**src/rtl/cpu_pkg.sv**
```systemverilog
// Shared CPU front-end definitions: instruction field positions, opcodes, fetch FSM encoding.
// No logic, no latency, no backpressure.
package cpu_pkg;

    localparam int OPC_MSB = 31;
    localparam int OPC_LSB = 27;
    localparam int IMM_MSB = 11;
    localparam int IMM_LSB = 0;

    localparam logic [OPC_MSB-OPC_LSB:0] OPC_JUMP = 5'b10010;

    typedef enum logic [1:0] {
        FETCH_IDLE = 2'd0,
        FETCH_RUN  = 2'd1,
        FETCH_HALT = 2'd2
    } fetch_state_e;

endpackage

```
**src/rtl/fetch_fifo.sv**
```systemverilog
// Generic synchronous FIFO with push, pop and flush; flush beats push.
// Latency: a pushed entry is at the head after the clock edge; push when full only lands with a same-cycle pop.
module fetch_fifo #(
    parameter int WIDTH = 64,
    parameter int DEPTH = 2
) (
    input  logic             clk,
    input  logic             rst,
    input  logic             push_i,
    input  logic [WIDTH-1:0] push_dat_i,
    input  logic             pop_i,
    input  logic             flush_i,
    output logic             full_o,
    output logic             empty_o,
    output logic [WIDTH-1:0] head_dat_o
);

    localparam int AW = $clog2(DEPTH);

    logic [WIDTH-1:0] mem_q [DEPTH];
    logic [AW:0]      wr_ptr_q, wr_ptr_d;
    logic [AW:0]      rd_ptr_q, rd_ptr_d;
    logic             do_push;
    logic             do_pop;

    // Extra pointer bit distinguishes full from empty when the indices match.
    assign empty_o = (wr_ptr_q == rd_ptr_q);
    assign full_o  = (wr_ptr_q[AW] != rd_ptr_q[AW]) && (wr_ptr_q[AW-1:0] == rd_ptr_q[AW-1:0]);

    assign do_pop  = pop_i && !empty_o;
    assign do_push = push_i && (!full_o || do_pop) && !flush_i;

    assign head_dat_o = empty_o ? '0 : mem_q[rd_ptr_q[AW-1:0]];

    always_comb begin
        wr_ptr_d = wr_ptr_q;
        rd_ptr_d = rd_ptr_q;
        if (flush_i) begin
            wr_ptr_d = '0;
            rd_ptr_d = '0;
        end else begin
            if (do_push) wr_ptr_d = wr_ptr_q + 1'b1;
            if (do_pop)  rd_ptr_d = rd_ptr_q + 1'b1;
        end
    end

    always_ff @(posedge clk or posedge rst) begin
        if (rst) begin
            wr_ptr_q <= '0;
            rd_ptr_q <= '0;
            mem_q    <= '{default: '0};
        end else begin
            wr_ptr_q <= wr_ptr_d;
            rd_ptr_q <= rd_ptr_d;
            if (do_push) mem_q[wr_ptr_q[AW-1:0]] <= push_dat_i;
        end
    end

endmodule

```
**src/rtl/fetch_controller.sv**
```systemverilog
// Instruction fetch sequencer: owns PC, fetches one word per cycle into a {PC, instr} buffer for decode.
// Latency: word fetched in cycle N is at the head after edge N; fetch stalls while the buffer is full and not popped.
// Optional FETCH_EARLY_JUMP_EN: JUMP opcodes redirect the PC at fetch time.
module fetch_controller
    import cpu_pkg::*;
#(
    parameter int          DATA_WIDTH = 32,
    parameter int          MEM_DEPTH  = 256,
    parameter int          FIFO_DEPTH = 2,
    parameter int unsigned RESET_PC   = 0
) (
    input  logic                  clk,
    input  logic                  rst,
    input  logic                  Start,
    output logic [DATA_WIDTH-1:0] Address,
    input  logic [DATA_WIDTH-1:0] Instruction,
    output logic                  Out_Valid,
    input  logic                  Out_Ready,
    output logic [DATA_WIDTH-1:0] Out_Instruction,
    output logic [DATA_WIDTH-1:0] Out_PC,
    input  logic                  Redirect_Valid,
    input  logic [DATA_WIDTH-1:0] Redirect_Target,
    output logic                  Halted,
    output logic                  Fault
);

    localparam logic [DATA_WIDTH-1:0] LAST_ADDR = DATA_WIDTH'(4 * MEM_DEPTH - 4);
    localparam logic [DATA_WIDTH-1:0] MEM_WORDS = DATA_WIDTH'(MEM_DEPTH);

    fetch_state_e            state_q, state_d;
    logic [DATA_WIDTH-1:0]   pc_q, pc_d;
    logic                    fault_q, fault_d;
    logic                    halted_q;
    logic                    push, pop, flush;
    logic                    fifo_full, fifo_empty;
    logic [2*DATA_WIDTH-1:0] head_dat;
    logic                    redir_oor;

    assign redir_oor = ({2'b00, Redirect_Target[DATA_WIDTH-1:2]} >= MEM_WORDS);

`ifdef FETCH_EARLY_JUMP_EN
    logic                  is_jump;
    logic                  jump_oor;
    logic [DATA_WIDTH-1:0] jump_target;

    assign is_jump     = (Instruction[OPC_MSB:OPC_LSB] == OPC_JUMP);
    assign jump_target = {{(DATA_WIDTH-(IMM_MSB-IMM_LSB+3)){1'b0}}, Instruction[IMM_MSB:IMM_LSB], 2'b00};
    assign jump_oor    = ({{(DATA_WIDTH-(IMM_MSB-IMM_LSB+1)){1'b0}}, Instruction[IMM_MSB:IMM_LSB]} >= MEM_WORDS);
`endif

    assign Address   = pc_q;
    assign Out_Valid = !fifo_empty;
    assign pop       = Out_Valid && Out_Ready;
    assign Out_PC          = head_dat[2*DATA_WIDTH-1:DATA_WIDTH];
    assign Out_Instruction = head_dat[DATA_WIDTH-1:0];
    assign Halted    = halted_q;
    assign Fault     = fault_q;

    always_comb begin
        state_d = state_q;
        pc_d    = pc_q;
        fault_d = fault_q;
        push    = 1'b0;
        flush   = 1'b0;
        if (Redirect_Valid) begin
            flush = 1'b1;
            if (redir_oor) begin
                state_d = FETCH_HALT;
                fault_d = 1'b1;
            end else begin
                pc_d    = {Redirect_Target[DATA_WIDTH-1:2], 2'b00};
                state_d = FETCH_RUN;
            end
        end else begin
            case (state_q)
                FETCH_IDLE: if (Start) state_d = FETCH_RUN;
                FETCH_RUN: begin
                    if (!fifo_full || pop) begin
                        push = 1'b1;
                        if (pc_q == LAST_ADDR) state_d = FETCH_HALT;
                        else                   pc_d    = pc_q + DATA_WIDTH'(4);
`ifdef FETCH_EARLY_JUMP_EN
                        // A JUMP overrides both sequential increment and end-of-memory halt.
                        if (is_jump) begin
                            if (jump_oor) begin
                                push    = 1'b0;
                                flush   = 1'b1;
                                pc_d    = pc_q;
                                state_d = FETCH_HALT;
                                fault_d = 1'b1;
                            end else begin
                                pc_d    = jump_target;
                                state_d = FETCH_RUN;
                            end
                        end
`endif
                    end
                end
                default: ;
            endcase
        end
    end

    always_ff @(posedge clk or posedge rst) begin
        if (rst) begin
            state_q  <= FETCH_IDLE;
            pc_q     <= DATA_WIDTH'(RESET_PC);
            fault_q  <= 1'b0;
            halted_q <= 1'b0;
        end else begin
            state_q  <= state_d;
            pc_q     <= pc_d;
            fault_q  <= fault_d;
            halted_q <= (state_d == FETCH_HALT);
        end
    end

    fetch_fifo #(
        .WIDTH (2 * DATA_WIDTH),
        .DEPTH (FIFO_DEPTH)
    ) u_fifo (
        .clk        (clk),
        .rst        (rst),
        .push_i     (push),
        .push_dat_i ({pc_q, Instruction}),
        .pop_i      (pop),
        .flush_i    (flush),
        .full_o     (fifo_full),
        .empty_o    (fifo_empty),
        .head_dat_o (head_dat)
    );

endmodule

```
**config.mk**
```make
export PLATFORM = asap7
export DESIGN_NAME = fetch_controller
export DESIGN_NICKNAME = d
export VERILOG_FILES = /design/src/rtl/cpu_pkg.sv /design/src/rtl/fetch_fifo.sv /design/src/rtl/fetch_controller.sv
export SDC_FILE = /design/constraint.sdc
export NUM_CORES = 1
export LEC_CHECK = 0
export ABC_CLOCK_PERIOD_IN_PS = 445
export BUFFER_PORTS_ARGS = -buffer_cell BUFx3_ASAP7_75t_R
export CAP_MARGIN = 20
export CORE_MARGIN = 3
export CORE_UTILIZATION = 58
export CORNER = BC
export DETAILED_ROUTE_END_ITERATION = 8
export PLACE_DENSITY = 0.83
export SYNTH_ARGS = -nofsm -noshare
export SYNTH_HDL_FRONTEND = slang
export SYNTH_SLANG_ARGS = --single-unit
```
**constraint.sdc**
```tcl
# times in ps, capacitances in fF
create_clock -name clk -period 445 [get_ports clk]
set_input_delay 89 -clock clk [delete_from_list [all_inputs] [get_ports clk]]
set_output_delay 89 -clock clk [all_outputs]
set_load 1 [all_outputs]
```
==> results of run 1 <==
-- critical path: stages (launching register included) --
cell and delay [ps]:
DFFASRHQNx1 46, BUFx3 33, XNOR2x2 27, NAND2x1 6, BUFx3 35, OA211x2 55, BUFx3 15
-- cells by family (layout without fill, tap and decap cells) --
kind of cell | after synthesis | in the layout | share of synthesized area
simple gates | 329 | 329 | 0.2237
flops | 162 | 162 | 0.4626
xor+xnor | 6 | 6 | 0.007249
compound gates | 263 | 263 | 0.2236
other cells | 2 | 166 | 0.0006590
buf+inv | 189 | 315 | 0.08215
-- per-stage QoR --
| step | setup WS [ps] | cell area, sq um | hold WS, ps | util | cells |
|---|---|---|---|---|---|
| after floorplan | 51.73 | 139.9 | 46.28 | - | 1115 |
| after global placement | 126.8 | 152.5 | 46.50 | 0.6815 | 1318 |
| after detailed placement | 125.4 | 152.8 | 46.65 | 0.6830 | 1319 |
| after CTS | 61.70 | 157.9 | 37.11 | 0.7058 | 1351 |
| after global routing | 36.87 | 157.9 | 35.28 | 0.7058 | 1351 |
| final | 48.52 | 157.9 | 36.25 | 0.7058 | 1351 |
-- layer usage --
layer	up-vias	GRT usage	share of wire
M1	3593	-	-
M2	5377	0.1782	0.35
M3	743	0.1581	0.47
M4	111	0.04494	0.15
M5	0	0.02403	0.040
M6	0	0	0
M7	-	0	0
-- layout by cell type (no fill, tap or decap), types with 4 or more instances in the layout --
| master | Yosys | final |
|---|---|---|
| AND2x2 | 19 | 19 |
| AND3x1 | 19 | 18 |
| AND4x1 | 12 | 12 |
| AO21x1 | 10 | 10 |
| AO221x1 | 10 | 10 |
| AO32x1 | 4 | 4 |
| AOI211x1 | 5 | 5 |
| AOI21x1 | 5 | 5 |
| BUFx10 | 0 | 16 |
| BUFx3 | 2 | 172 |
| DFFASRHQNx1 | 162 | 162 |
| INVx1 | 107 | 106 |
| INVx3 | 0 | 5 |
| NAND2x1 | 168 | 168 |
| NOR2x1 | 12 | 12 |
| OA211x2 | 78 | 78 |
| OA21x2 | 130 | 130 |
| OAI21x1 | 11 | 11 |
| OR2x2 | 37 | 37 |
| OR3x1 | 30 | 29 |
| OR4x1 | 19 | 19 |
| OR5x1 | 6 | 6 |
| TIEHIx1 | 1 | 162 |
| TIELOx1 | 1 | 4 |
| XNOR2x2 | 5 | 5 |
-- power by group --
part	internal (mW)	switching, mW
combinational	0.0371	0.0435
clock	0.278	0.221
sequential	0.383	0.00882
-- state kept, by name, indices dropped and copies added (netlist names) --
register	flops
Address	30
Fault	1
Halted	1
state_q	2
u_fifo.mem_q	124
u_fifo.rd_ptr_q	2
u_fifo.wr_ptr_q	2
-- final cells by class --
class / instances / area, sq um / share of cell area
multi-input cells: 598 / 60.40 / 0.3825
flip-flops and latches: 162 / 61.41 / 0.3889
inverters: 107 / 4.709 / 0.02982
repair buffers: 176 / 15.80 / 0.1001
clock buffers: 22 / 4.257 / 0.02696
clock inverters: 10 / 0.8602 / 0.005447
tie cells: 166 / 7.261 / 0.04598
well taps: 110 / 3.208 / 0.02031
-- worst max path at each step --
stage | slack (ps) | to | startpoint
detailed placement | 125 | u_fifo.mem_q[37]$_DFFE_PP0P_ | Redirect_Valid
CTS | 62 | Out_PC[18] | u_fifo.rd_ptr_q[0]$_DFFE_PP0P_
floorplan | 52 | Address[10]$_DFFE_PP0P_ | rst
global placement | 127 | u_fifo.mem_q[36]$_DFFE_PP0P_ | Redirect_Valid
global route | 37 | Out_PC[18] | u_fifo.rd_ptr_q[0]$_DFFE_PP0P_
finish | 49 | Out_PC[16] | u_fifo.rd_ptr_q[0]$_DFFE_PP0P_
==> results.md, run 1 <==
* Status: completed
* Reg2Reg Setup Slack at 141 ps
* Ratio of cells with drive above 1 in the final layout at 0.3948
* Critical path endpoint category: output pin
* Yosys top cell area share at 0.4626
* Most area-consuming cells after synthesis: DFFASRHQNx1 (46%), NAND2x1 (11%), OA21x2 (10%)
* P&R area growth vs syn at 18.96%
* Worst hold path type: in2async
* Via count of the first global-routing pass at between 8000 and 9000
* Routed vias at 9824
* CTS Buffer Depth at 2
* Pre-Repair DR Iteration Count at 4
* Largest net degree at the start of global routing at 65
* Power density cells at 6155 nW/um^2
* Num rows at 55
* Reg2reg path depth at 5
* Type of the worst setup path: reg2out
* Clock latency on the worst-skew pair at around 64 ps
* Global router's overall resource usage at 0.08258
* RR Startpoint: Address[2]$_DFFE_PP0P_
* WP data required at 356 ps
* MaxCap Viol Count at 0
* Critical Path Fanout Max at 64
* RSZ-0062 raised after global routing: no
* Min Tclk post-route at 396.5 ps
* Reg clk slew, reported paths at 12 ps
* Avg Inst Size Synth at 0.1396 sq um
* Clock Sinks at 162
* FMAX at 2.522 GHz
* Core area at 223.7 sq um
* I/O Buffers at 161
* Leak at 96.61 nW
* Mapped Cells at 951
* Final setup vio count at 0
* Initial drt markers at 271
* Residual DRC at 0
* Final worst-path cycle share at 0.8910
* Die Wd at 21.13 um
* Rel. slew slack at 0.5820
* DP HPWL at 2.235 mm
* Synth warn at 1
* Grt ovf at 0
* Hold-fix buffers, CTS at 0
* CTS H-tree lvls at 4
* M3 WL post-DR at 1.466 mm
* Final slew viol count at 0
* WL per Instance at 2.333 um
* Startpoint Class: flop
* CTS tree: built
* Die area at around 450 sq um
* Vias/cell at 7.272
* Worst-Margin Slew at 133.7 ps
* Setup Fix Bufs, Post-CTS at 0
* Die H at 21.13 um
* Peak VDD IR at around 0.0029 V
* NumNets Final at 1297
* Antenna Cells at 0
* Yosys top cell by area: DFFASRHQNx1
* Mapped cell area at between 100 and 150 sq um
* ANT nets after route at 0
* Worst path arrival time at around 310 ps
* Final Hold Viols at 0
* Cell with the most instances after synthesis: NAND2x1
* M2 wire length at 1.097 mm
* Post-cts sizing count at 0
* Yosys cell types at 36
* Commonest cells post-synth: NAND2x1 (168), DFFASRHQNx1 (162), OA21x2 (130)
* Seq cells post-synth at 162
* Synth Flop Type: DFFASRHQNx1
* Fillers at 1206
* DRT Wirelength at 3.152 mm
* Initial Util at 0.5934
* IO Count at around 170
* Seq/Total Area, Yosys at 0.4626
* M4 Wirelength at around 460 um
* Total power at 972.0 uW
* Ys async rst share at 1.000
* Worst R2R End: Address[3]$_DFFE_PP0P_
* RD Place Congestion at approximately 0.54
* CTS Buf Count at 17
* CTS root buf: BUFx4
* Setup TNS Final at 0 ps
* First-pass GRT wire length at slightly below 5 mm
* Clk_skew at 5.860 ps
(Power assumes the default switching activity.)
==> inputs of run 2 (changes only) <==
PLACE_DENSITY = unset   (was 0.83)
PLACE_DENSITY_LB_ADDON = 0.15   (was unset)
SLEW_MARGIN = 40   (was unset)
==> run 2 against run 1 <==
Compared with the run above:
- hold slack better by 0.39 ps
- cell count down 0.15%
- critical path depth decreased by 1
- non-clock buffer count fell by 1
- total power shrank 1.4%
- clock power down 3%
- critical path type unchanged
- register-to-register slack worse by 7 ps
- critical endpoint is now Out_Instruction[10]
- sequential share of layout area shrank 0.061 points
- largest power group unchanged
==> results.md, run 2 (synthesized netlist as in run 1, its figures left out) <==
* Crit path from: u_fifo.rd_ptr_q[1]$_DFFE_PP0P_
* Residual DRC at 0 (unchanged)
* Ratio of cells with drive above 1 in the final layout at 0.3939 (-0.0009768)
* Type of the worst setup path: reg2out
* RR Startpoint: u_fifo.rd_ptr_q[0]$_DFFE_PP0P_
* WP data required at 356 ps (about the same)
* Global router's overall resource usage at 0.08224 (-0.0003323)
* WP buf/inv at 2 (-1)
* Final slew viol count at 0 (unchanged)
* Max incr delay on CP at 57 ps (about the same)
* Via count of the first global-routing pass at 8530 (-2.2%)
* GRT M3 Usage at 0.1552 (-0.002868)
* FMAX at 2.518 GHz (-0.16%)
* Footprint of the multi-input gates at 60.40 sq um (unchanged)
* Die Wd at 21.13 um (unchanged)
* Initial drt markers at 326 (+20%)
* Routed vias at 9737 (-0.89%)
* CTS Buf Count at 17 (unchanged)
* CTS Buffer Depth at 2 (unchanged)
* Worst-path cell chain: XNOR2x2 -> NAND2x1 -> BUFx3 -> OA211x2 -> BUFx3
* RD Place Congestion at 0.5473 (+0.98%)
* Post-cts sizing count at 0 (unchanged)
* NumNets Final at 1296 (-0.077%)
* I/O Buffers at 161 (unchanged)
* Antenna Cells at 0 (unchanged)
* Grt ovf at 0 (unchanged)
* Final worst slack at 47.89 ps (-0.6286 ps)
* Slowest-stage cell, CP: NAND2x1
* Most common cell after layout, fill and taps aside: NAND2x1
* Core area at 223.7 sq um (unchanged)
* Critical Path Fanout Max at 37 (-42%)
* Min Tclk post-route at 397.1 ps (+0.6286 ps)
* RSZ-0062 raised after global routing: no
* Rel. slew slack at 0.4835 (-0.09855)
* Reg area at 61.41 sq um (unchanged)
* Fillers at 1235 (+2.4%)
* Final Hold Viols at 0 (unchanged)
* Setup Fix Bufs, Post-CTS at 0 (unchanged)
* Num rows at 55 (unchanged)
* Worst hold slack at 36.64 ps (+0.3863 ps)
* Worst path arrival time at 308 ps (about the same)
* DP HPWL at 2.251 mm (+0.73%)
* MaxCap Viol Count at 0 (unchanged)
* Power density cells at 6061 nW/um^2 (-1.5%)
* Most Crowded Layer GR: M2
* Worst hold path type: in2async
* Reg clk slew, reported paths at 12 ps (about the same)
* Setup TNS Final at 0 ps (unchanged)
* WL per Instance at 2.320 um (-0.55%)
* Peak VDD IR at 0.002875 V (+0.28%)
* Most used cell, CP: BUFx3
* CTS H-tree lvls at 4 (unchanged)
* Grt M2 use at 0.1776 (-0.0006048)
* Initial Util at 0.5934 (unchanged)
* CTS root buf: BUFx4
* GRT M4 Usage at 0.04494 (unchanged)
* Clk_skew at 5.841 ps (-0.01959 ps)
* Most frequent cells in the layout: NAND2x1 (168), BUFx3 (167), DFFASRHQNx1 (162), TIEHIx1 (162), OA21x2 (130)
* IO Count at 168 (unchanged)
* Clock latency on the worst-skew pair at 64 ps (about the same)
* Clock Sinks at 162 (unchanged)
* First-pass GRT wire length at 4.783 mm (-0.58%)
* Vias/cell at 7.218 (-0.74%)
* Largest register FFs at 124 (unchanged)
* P&R area growth vs syn at 19.14%
* Reg2reg path depth at 7 (+2)
* CTS tree: built
* Worst-Margin Slew at 165.3 ps (+31.53 ps)
* Critical path endpoint category: output pin
* Worst slack at placement at 106.6 ps (-18.77 ps)
* Final setup vio count at 0 (unchanged)
* CP delay by family, top: buffers and inverters
* Die area at 446.4 sq um (unchanged)
* Leak at 97.36 nW (+0.78%)
* Die H at 21.13 um (unchanged)
* DRT Wirelength at 3.130 mm (-0.70%)
* Inst Count DP at 1317 (-0.15%)
* Largest net degree at the start of global routing at 73 (+12%)
* Status: completed
* ANT nets after route at 0 (unchanged)
* Hold-fix buffers, CTS at 0 (unchanged)
* Final worst-path cycle share at 0.8924 (+0.001413)
* Post-route insts no fill at 1349 (-0.15%)
* Biggest register: u_fifo.mem_q
* CP Depth at 5 (-1)
* Startpoint Class: flop
* Pre-Repair DR Iteration Count at 4 (unchanged)
[run 2: worst reg2reg max path, stage delays in order (launching register included)]
cell,delay (ps)
DFFASRHQNx1,48
BUFx3,39
XOR2x2,41
NOR3x1,14
OR3x4,57
BUFx16f,43
NAND2x1,39
OA21x2,18
[run 2: cell type report]
class,count,area share
Clock buffer,21,0.02517
Clock inverter,10,0.005623
Inverter,107,0.02978
Multi-Input combinational cell,598,0.3819
Sequential cell,162,0.3883
Tap cell,110,0.02028
Tie cell,166,0.04591
Timing Repair Buffer,175,0.1031
[run 2: path summary, 6_finish.rpt]
path / to / slack [ps]
setup reg to reg: u_fifo.mem_q[112]$_DFFE_PP0P_ / 134
hold reg to reg: Halted$_DFF_PP0_ / 45
max in group asynchronous: state_q[0]$_DFF_PP0_ / 275
min in group clk: u_fifo.mem_q[6]$_DFFE_PP0P_ / 39
setup / recovery: Out_Instruction[10] / 48
hold / removal: u_fifo.rd_ptr_q[1]$_DFFE_PP0P_ / 37
[run 2: stage by stage]
stage / util / power (mW) / area, sq um
4_1_cts: 0.7055 / 0.9593 / 157.8
3_3_place_gp: 0.6809 / 0.4783 / 152.3
2_1_floorplan: - / 0.4590 / 139.9
5_1_grt: 0.7069 / 0.9832 / 158.2
6_report: 0.7069 / 0.9586 / 158.2
3_5_place_dp: 0.6837 / 0.4811 / 153.0
[run 2: metal layers]
metal | part of all wire | wire [um] | vias up
M7 | 0 | 0 | -
M6 | 0 | 0 | 0
M3 | 0.46 | 1452 | 685
M1 | - | - | 3590
M4 | 0.14 | 430 | 113
M2 | 0.35 | 1105 | 5349
M5 | 0.045 | 141 | 0
[run 2: report_power, final]
| part | internal (mW) | switching [mW] |
|---|---|---|
| clock network | 0.262 | 0.223 |
| registers | 0.383 | 0.00868 |
| logic | 0.0381 | 0.0435 |
==> inputs of run 3 (changes only) <==
CAP_MARGIN = unset   (was 20)
REMOVE_ABC_BUFFERS = 1   (was unset)
==> run 3 against run 2 <==
Compared with the run above:
- global-route usage barely moved
- first-iteration DRC count shrank 16%
- cell area grew 0.23%
- clock-buffer cell count is 4 higher
- critical path depth rose by 1
- sequential cell count unchanged
- setup slack worse by 1.1 ps
- sequential power about the same
- critical endpoint is now Out_PC[12]
- largest cell class unchanged
==> results.md, run 3 (synthesized netlist as in run 1, its figures left out) <==
* DRT Wirelength at 3.122 mm (-0.26%)
* Largest net degree at the start of global routing at 83 (+14%)
* Inst Count DP at 1318 (+0.076%)
* Core area at 223.7 sq um (unchanged)
* GRT M3 Usage at 0.1562 (+0.001043)
* Setup TNS Final at 0 ps (unchanged)
* Ratio of cells with drive above 1 in the final layout at 0.3944 (+0.0004888)
* Initial Util at 0.5934 (unchanged)
* Most Crowded Layer GR: M2
* Post-route insts no fill at 1350 (+0.074%)
* Reg clk slew, reported paths at 13 ps (about the same)
* Critical path endpoint category: output pin
* Worst path arrival time at 309 ps (about the same)
* NumNets Final at 1298 (+0.15%)
* I/O Buffers at 161 (unchanged)
* Final worst slack at 46.82 ps (-1.074 ps)
* Die Wd at 21.13 um (unchanged)
* Min Tclk post-route at 398.2 ps (+1.074 ps)
* WP data required at 356 ps (about the same)
* RSZ-0062 raised after global routing: no
* Residual DRC at 0 (unchanged)
* Clk_skew at 5.015 ps (-0.8262 ps)
* Final setup vio count at 0 (unchanged)
* CTS tree: built
* Fin util at 0.7086 (+0.001630)
* FMAX at 2.511 GHz (-0.27%)
* RD Place Congestion at 0.5528 (+1.0%)
* CTS Buf Count at 17 (unchanged)
* Status: completed
* Most frequent cells in the layout: BUFx3 (171), NAND2x1 (168), DFFASRHQNx1 (162), TIEHIx1 (162), OA21x2 (130)
* Worst slack at placement at 120.4 ps (+13.82 ps)
* Largest register FFs at 124 (unchanged)
* CTS root buf: BUFx4
* GRT M4 Usage at 0.04238 (-0.002563)
* Clock latency on the worst-skew pair at 64 ps (about the same)
* MaxCap Viol Count at 0 (unchanged)
* P&R area growth vs syn at 19.42%
* ANT nets after route at 0 (unchanged)
* Clock Sinks at 162 (unchanged)
* Pre-Repair DR Iteration Count at 4 (unchanged)
* Hold-fix buffers, CTS at 0 (unchanged)
* Worst hold path type: in2async
* Initial drt markers at 274 (-16%)
* Vias/cell at 7.199 (-0.26%)
* Die H at 21.13 um (unchanged)
* DP HPWL at 2.204 mm (-2.1%)
* Via count of the first global-routing pass at 8549 (+0.22%)
* Final worst-path cycle share at 0.8948 (+0.002413)
* Startpoint Class: flop
* Grt ovf at 0 (unchanged)
* Type of the worst setup path: reg2out
* Leak at 97.28 nW (about the same)
* Grt M2 use at 0.1759 (-0.001640)
* Setup Fix Bufs, Post-CTS at 0 (unchanged)
* Peak VDD IR at 0.003336 V (+16%)
* First-pass GRT wire length at 4.736 mm (-0.98%)
* CTS Buffer Depth at 2 (unchanged)
* Global router's overall resource usage at 0.08185 (-0.0003990)
* Biggest register: u_fifo.mem_q
* Final slew viol count at 0 (unchanged)
* Final Hold Viols at 0 (unchanged)
* Critical Path Fanout Max at 64 (+73%)
* IO Count at 168 (unchanged)
* Num rows at 55 (unchanged)
* CTS H-tree lvls at 4 (unchanged)
* WL per Instance at 2.313 um (-0.33%)
* Most common cell after layout, fill and taps aside: BUFx3
* Worst-Margin Slew at 216.9 ps (+51.64 ps)
* Total power at 996.9 uW (+4.0%)
* Power density cells at 6288 nW/um^2 (+3.8%)
* Antenna Cells at 0 (unchanged)
* Post-cts sizing count at 0 (unchanged)
* Die area at 446.4 sq um (unchanged)
* Rel. slew slack at 0.3221 (-0.1614)
* Routed vias at 9719 (-0.18%)
-- run 3: worst paths after layout --
kind	start	endpoint	slack (ps)	cells after the start
max in group asynchronous	rst	Address[2]$_DFFE_PP0P_	315	4
hold reg to reg	Fault$_DFFE_PP0P_	Fault$_DFFE_PP0P_	48	2
min in group clk	Instruction[16]	u_fifo.mem_q[80]$_DFFE_PP0P_	39	2
hold / removal	rst	u_fifo.mem_q[1]$_DFFE_PP0P_	36	2
setup reg to reg	u_fifo.rd_ptr_q[0]$_DFFE_PP0P_	u_fifo.mem_q[42]$_DFFE_PP0P_	143	7
setup / recovery	u_fifo.rd_ptr_q[0]$_DFFE_PP0P_	Out_PC[12]	47	6
-- run 3: area by class of cell --
cell class | instances | area (sq um)
Inverter | 107 | 4.709
Timing Repair Buffer | 177 | 16.18
Sequential cell | 162 | 61.41
Tie cell | 166 | 7.261
Fill cell | 1271 | 65.20
Clock inverter | 5 | 0.4520
Tap cell | 110 | 3.208
Multi-Input combinational cell | 598 | 60.40
Clock buffer | 25 | 4.899
-- run 3: critical path, stage by stage (launching register included) --
cell and delay, ps:
DFFASRHQNx1 45, BUFx3 33, XNOR2x2 29, NAND2x1 6, BUFx3 36, OA211x2 55
BUFx3 15
-- run 3: power breakdown --
| group | internal [mW] | switching [mW] |
|---|---|---|
| sequential | 0.383 | 0.00874 |
| combinational | 0.0385 | 0.0436 |
| clock | 0.312 | 0.211 |
-- run 3: stage by stage --
step | cell area [sq um] | hold slack [ps]
2_1_floorplan | 133.7 | 46.23
3_3_place_gp | 152.5 | 46.63
3_5_place_dp | 152.5 | 46.98
4_1_cts | 157.9 | 38.40
5_1_grt | 158.5 | 33.36
6_report | 158.5 | 35.74
-- run 3: metal layers --
layer | routed length, um | up-vias | part of all wire
M1 | - | 3593 | -
M2 | 1078 | 5383 | 0.35
M3 | 1484 | 632 | 0.48
M4 | 419 | 111 | 0.13
M5 | 140 | 0 | 0.045
M6 | 0 | 0 | 0
M7 | 0 | - | 0
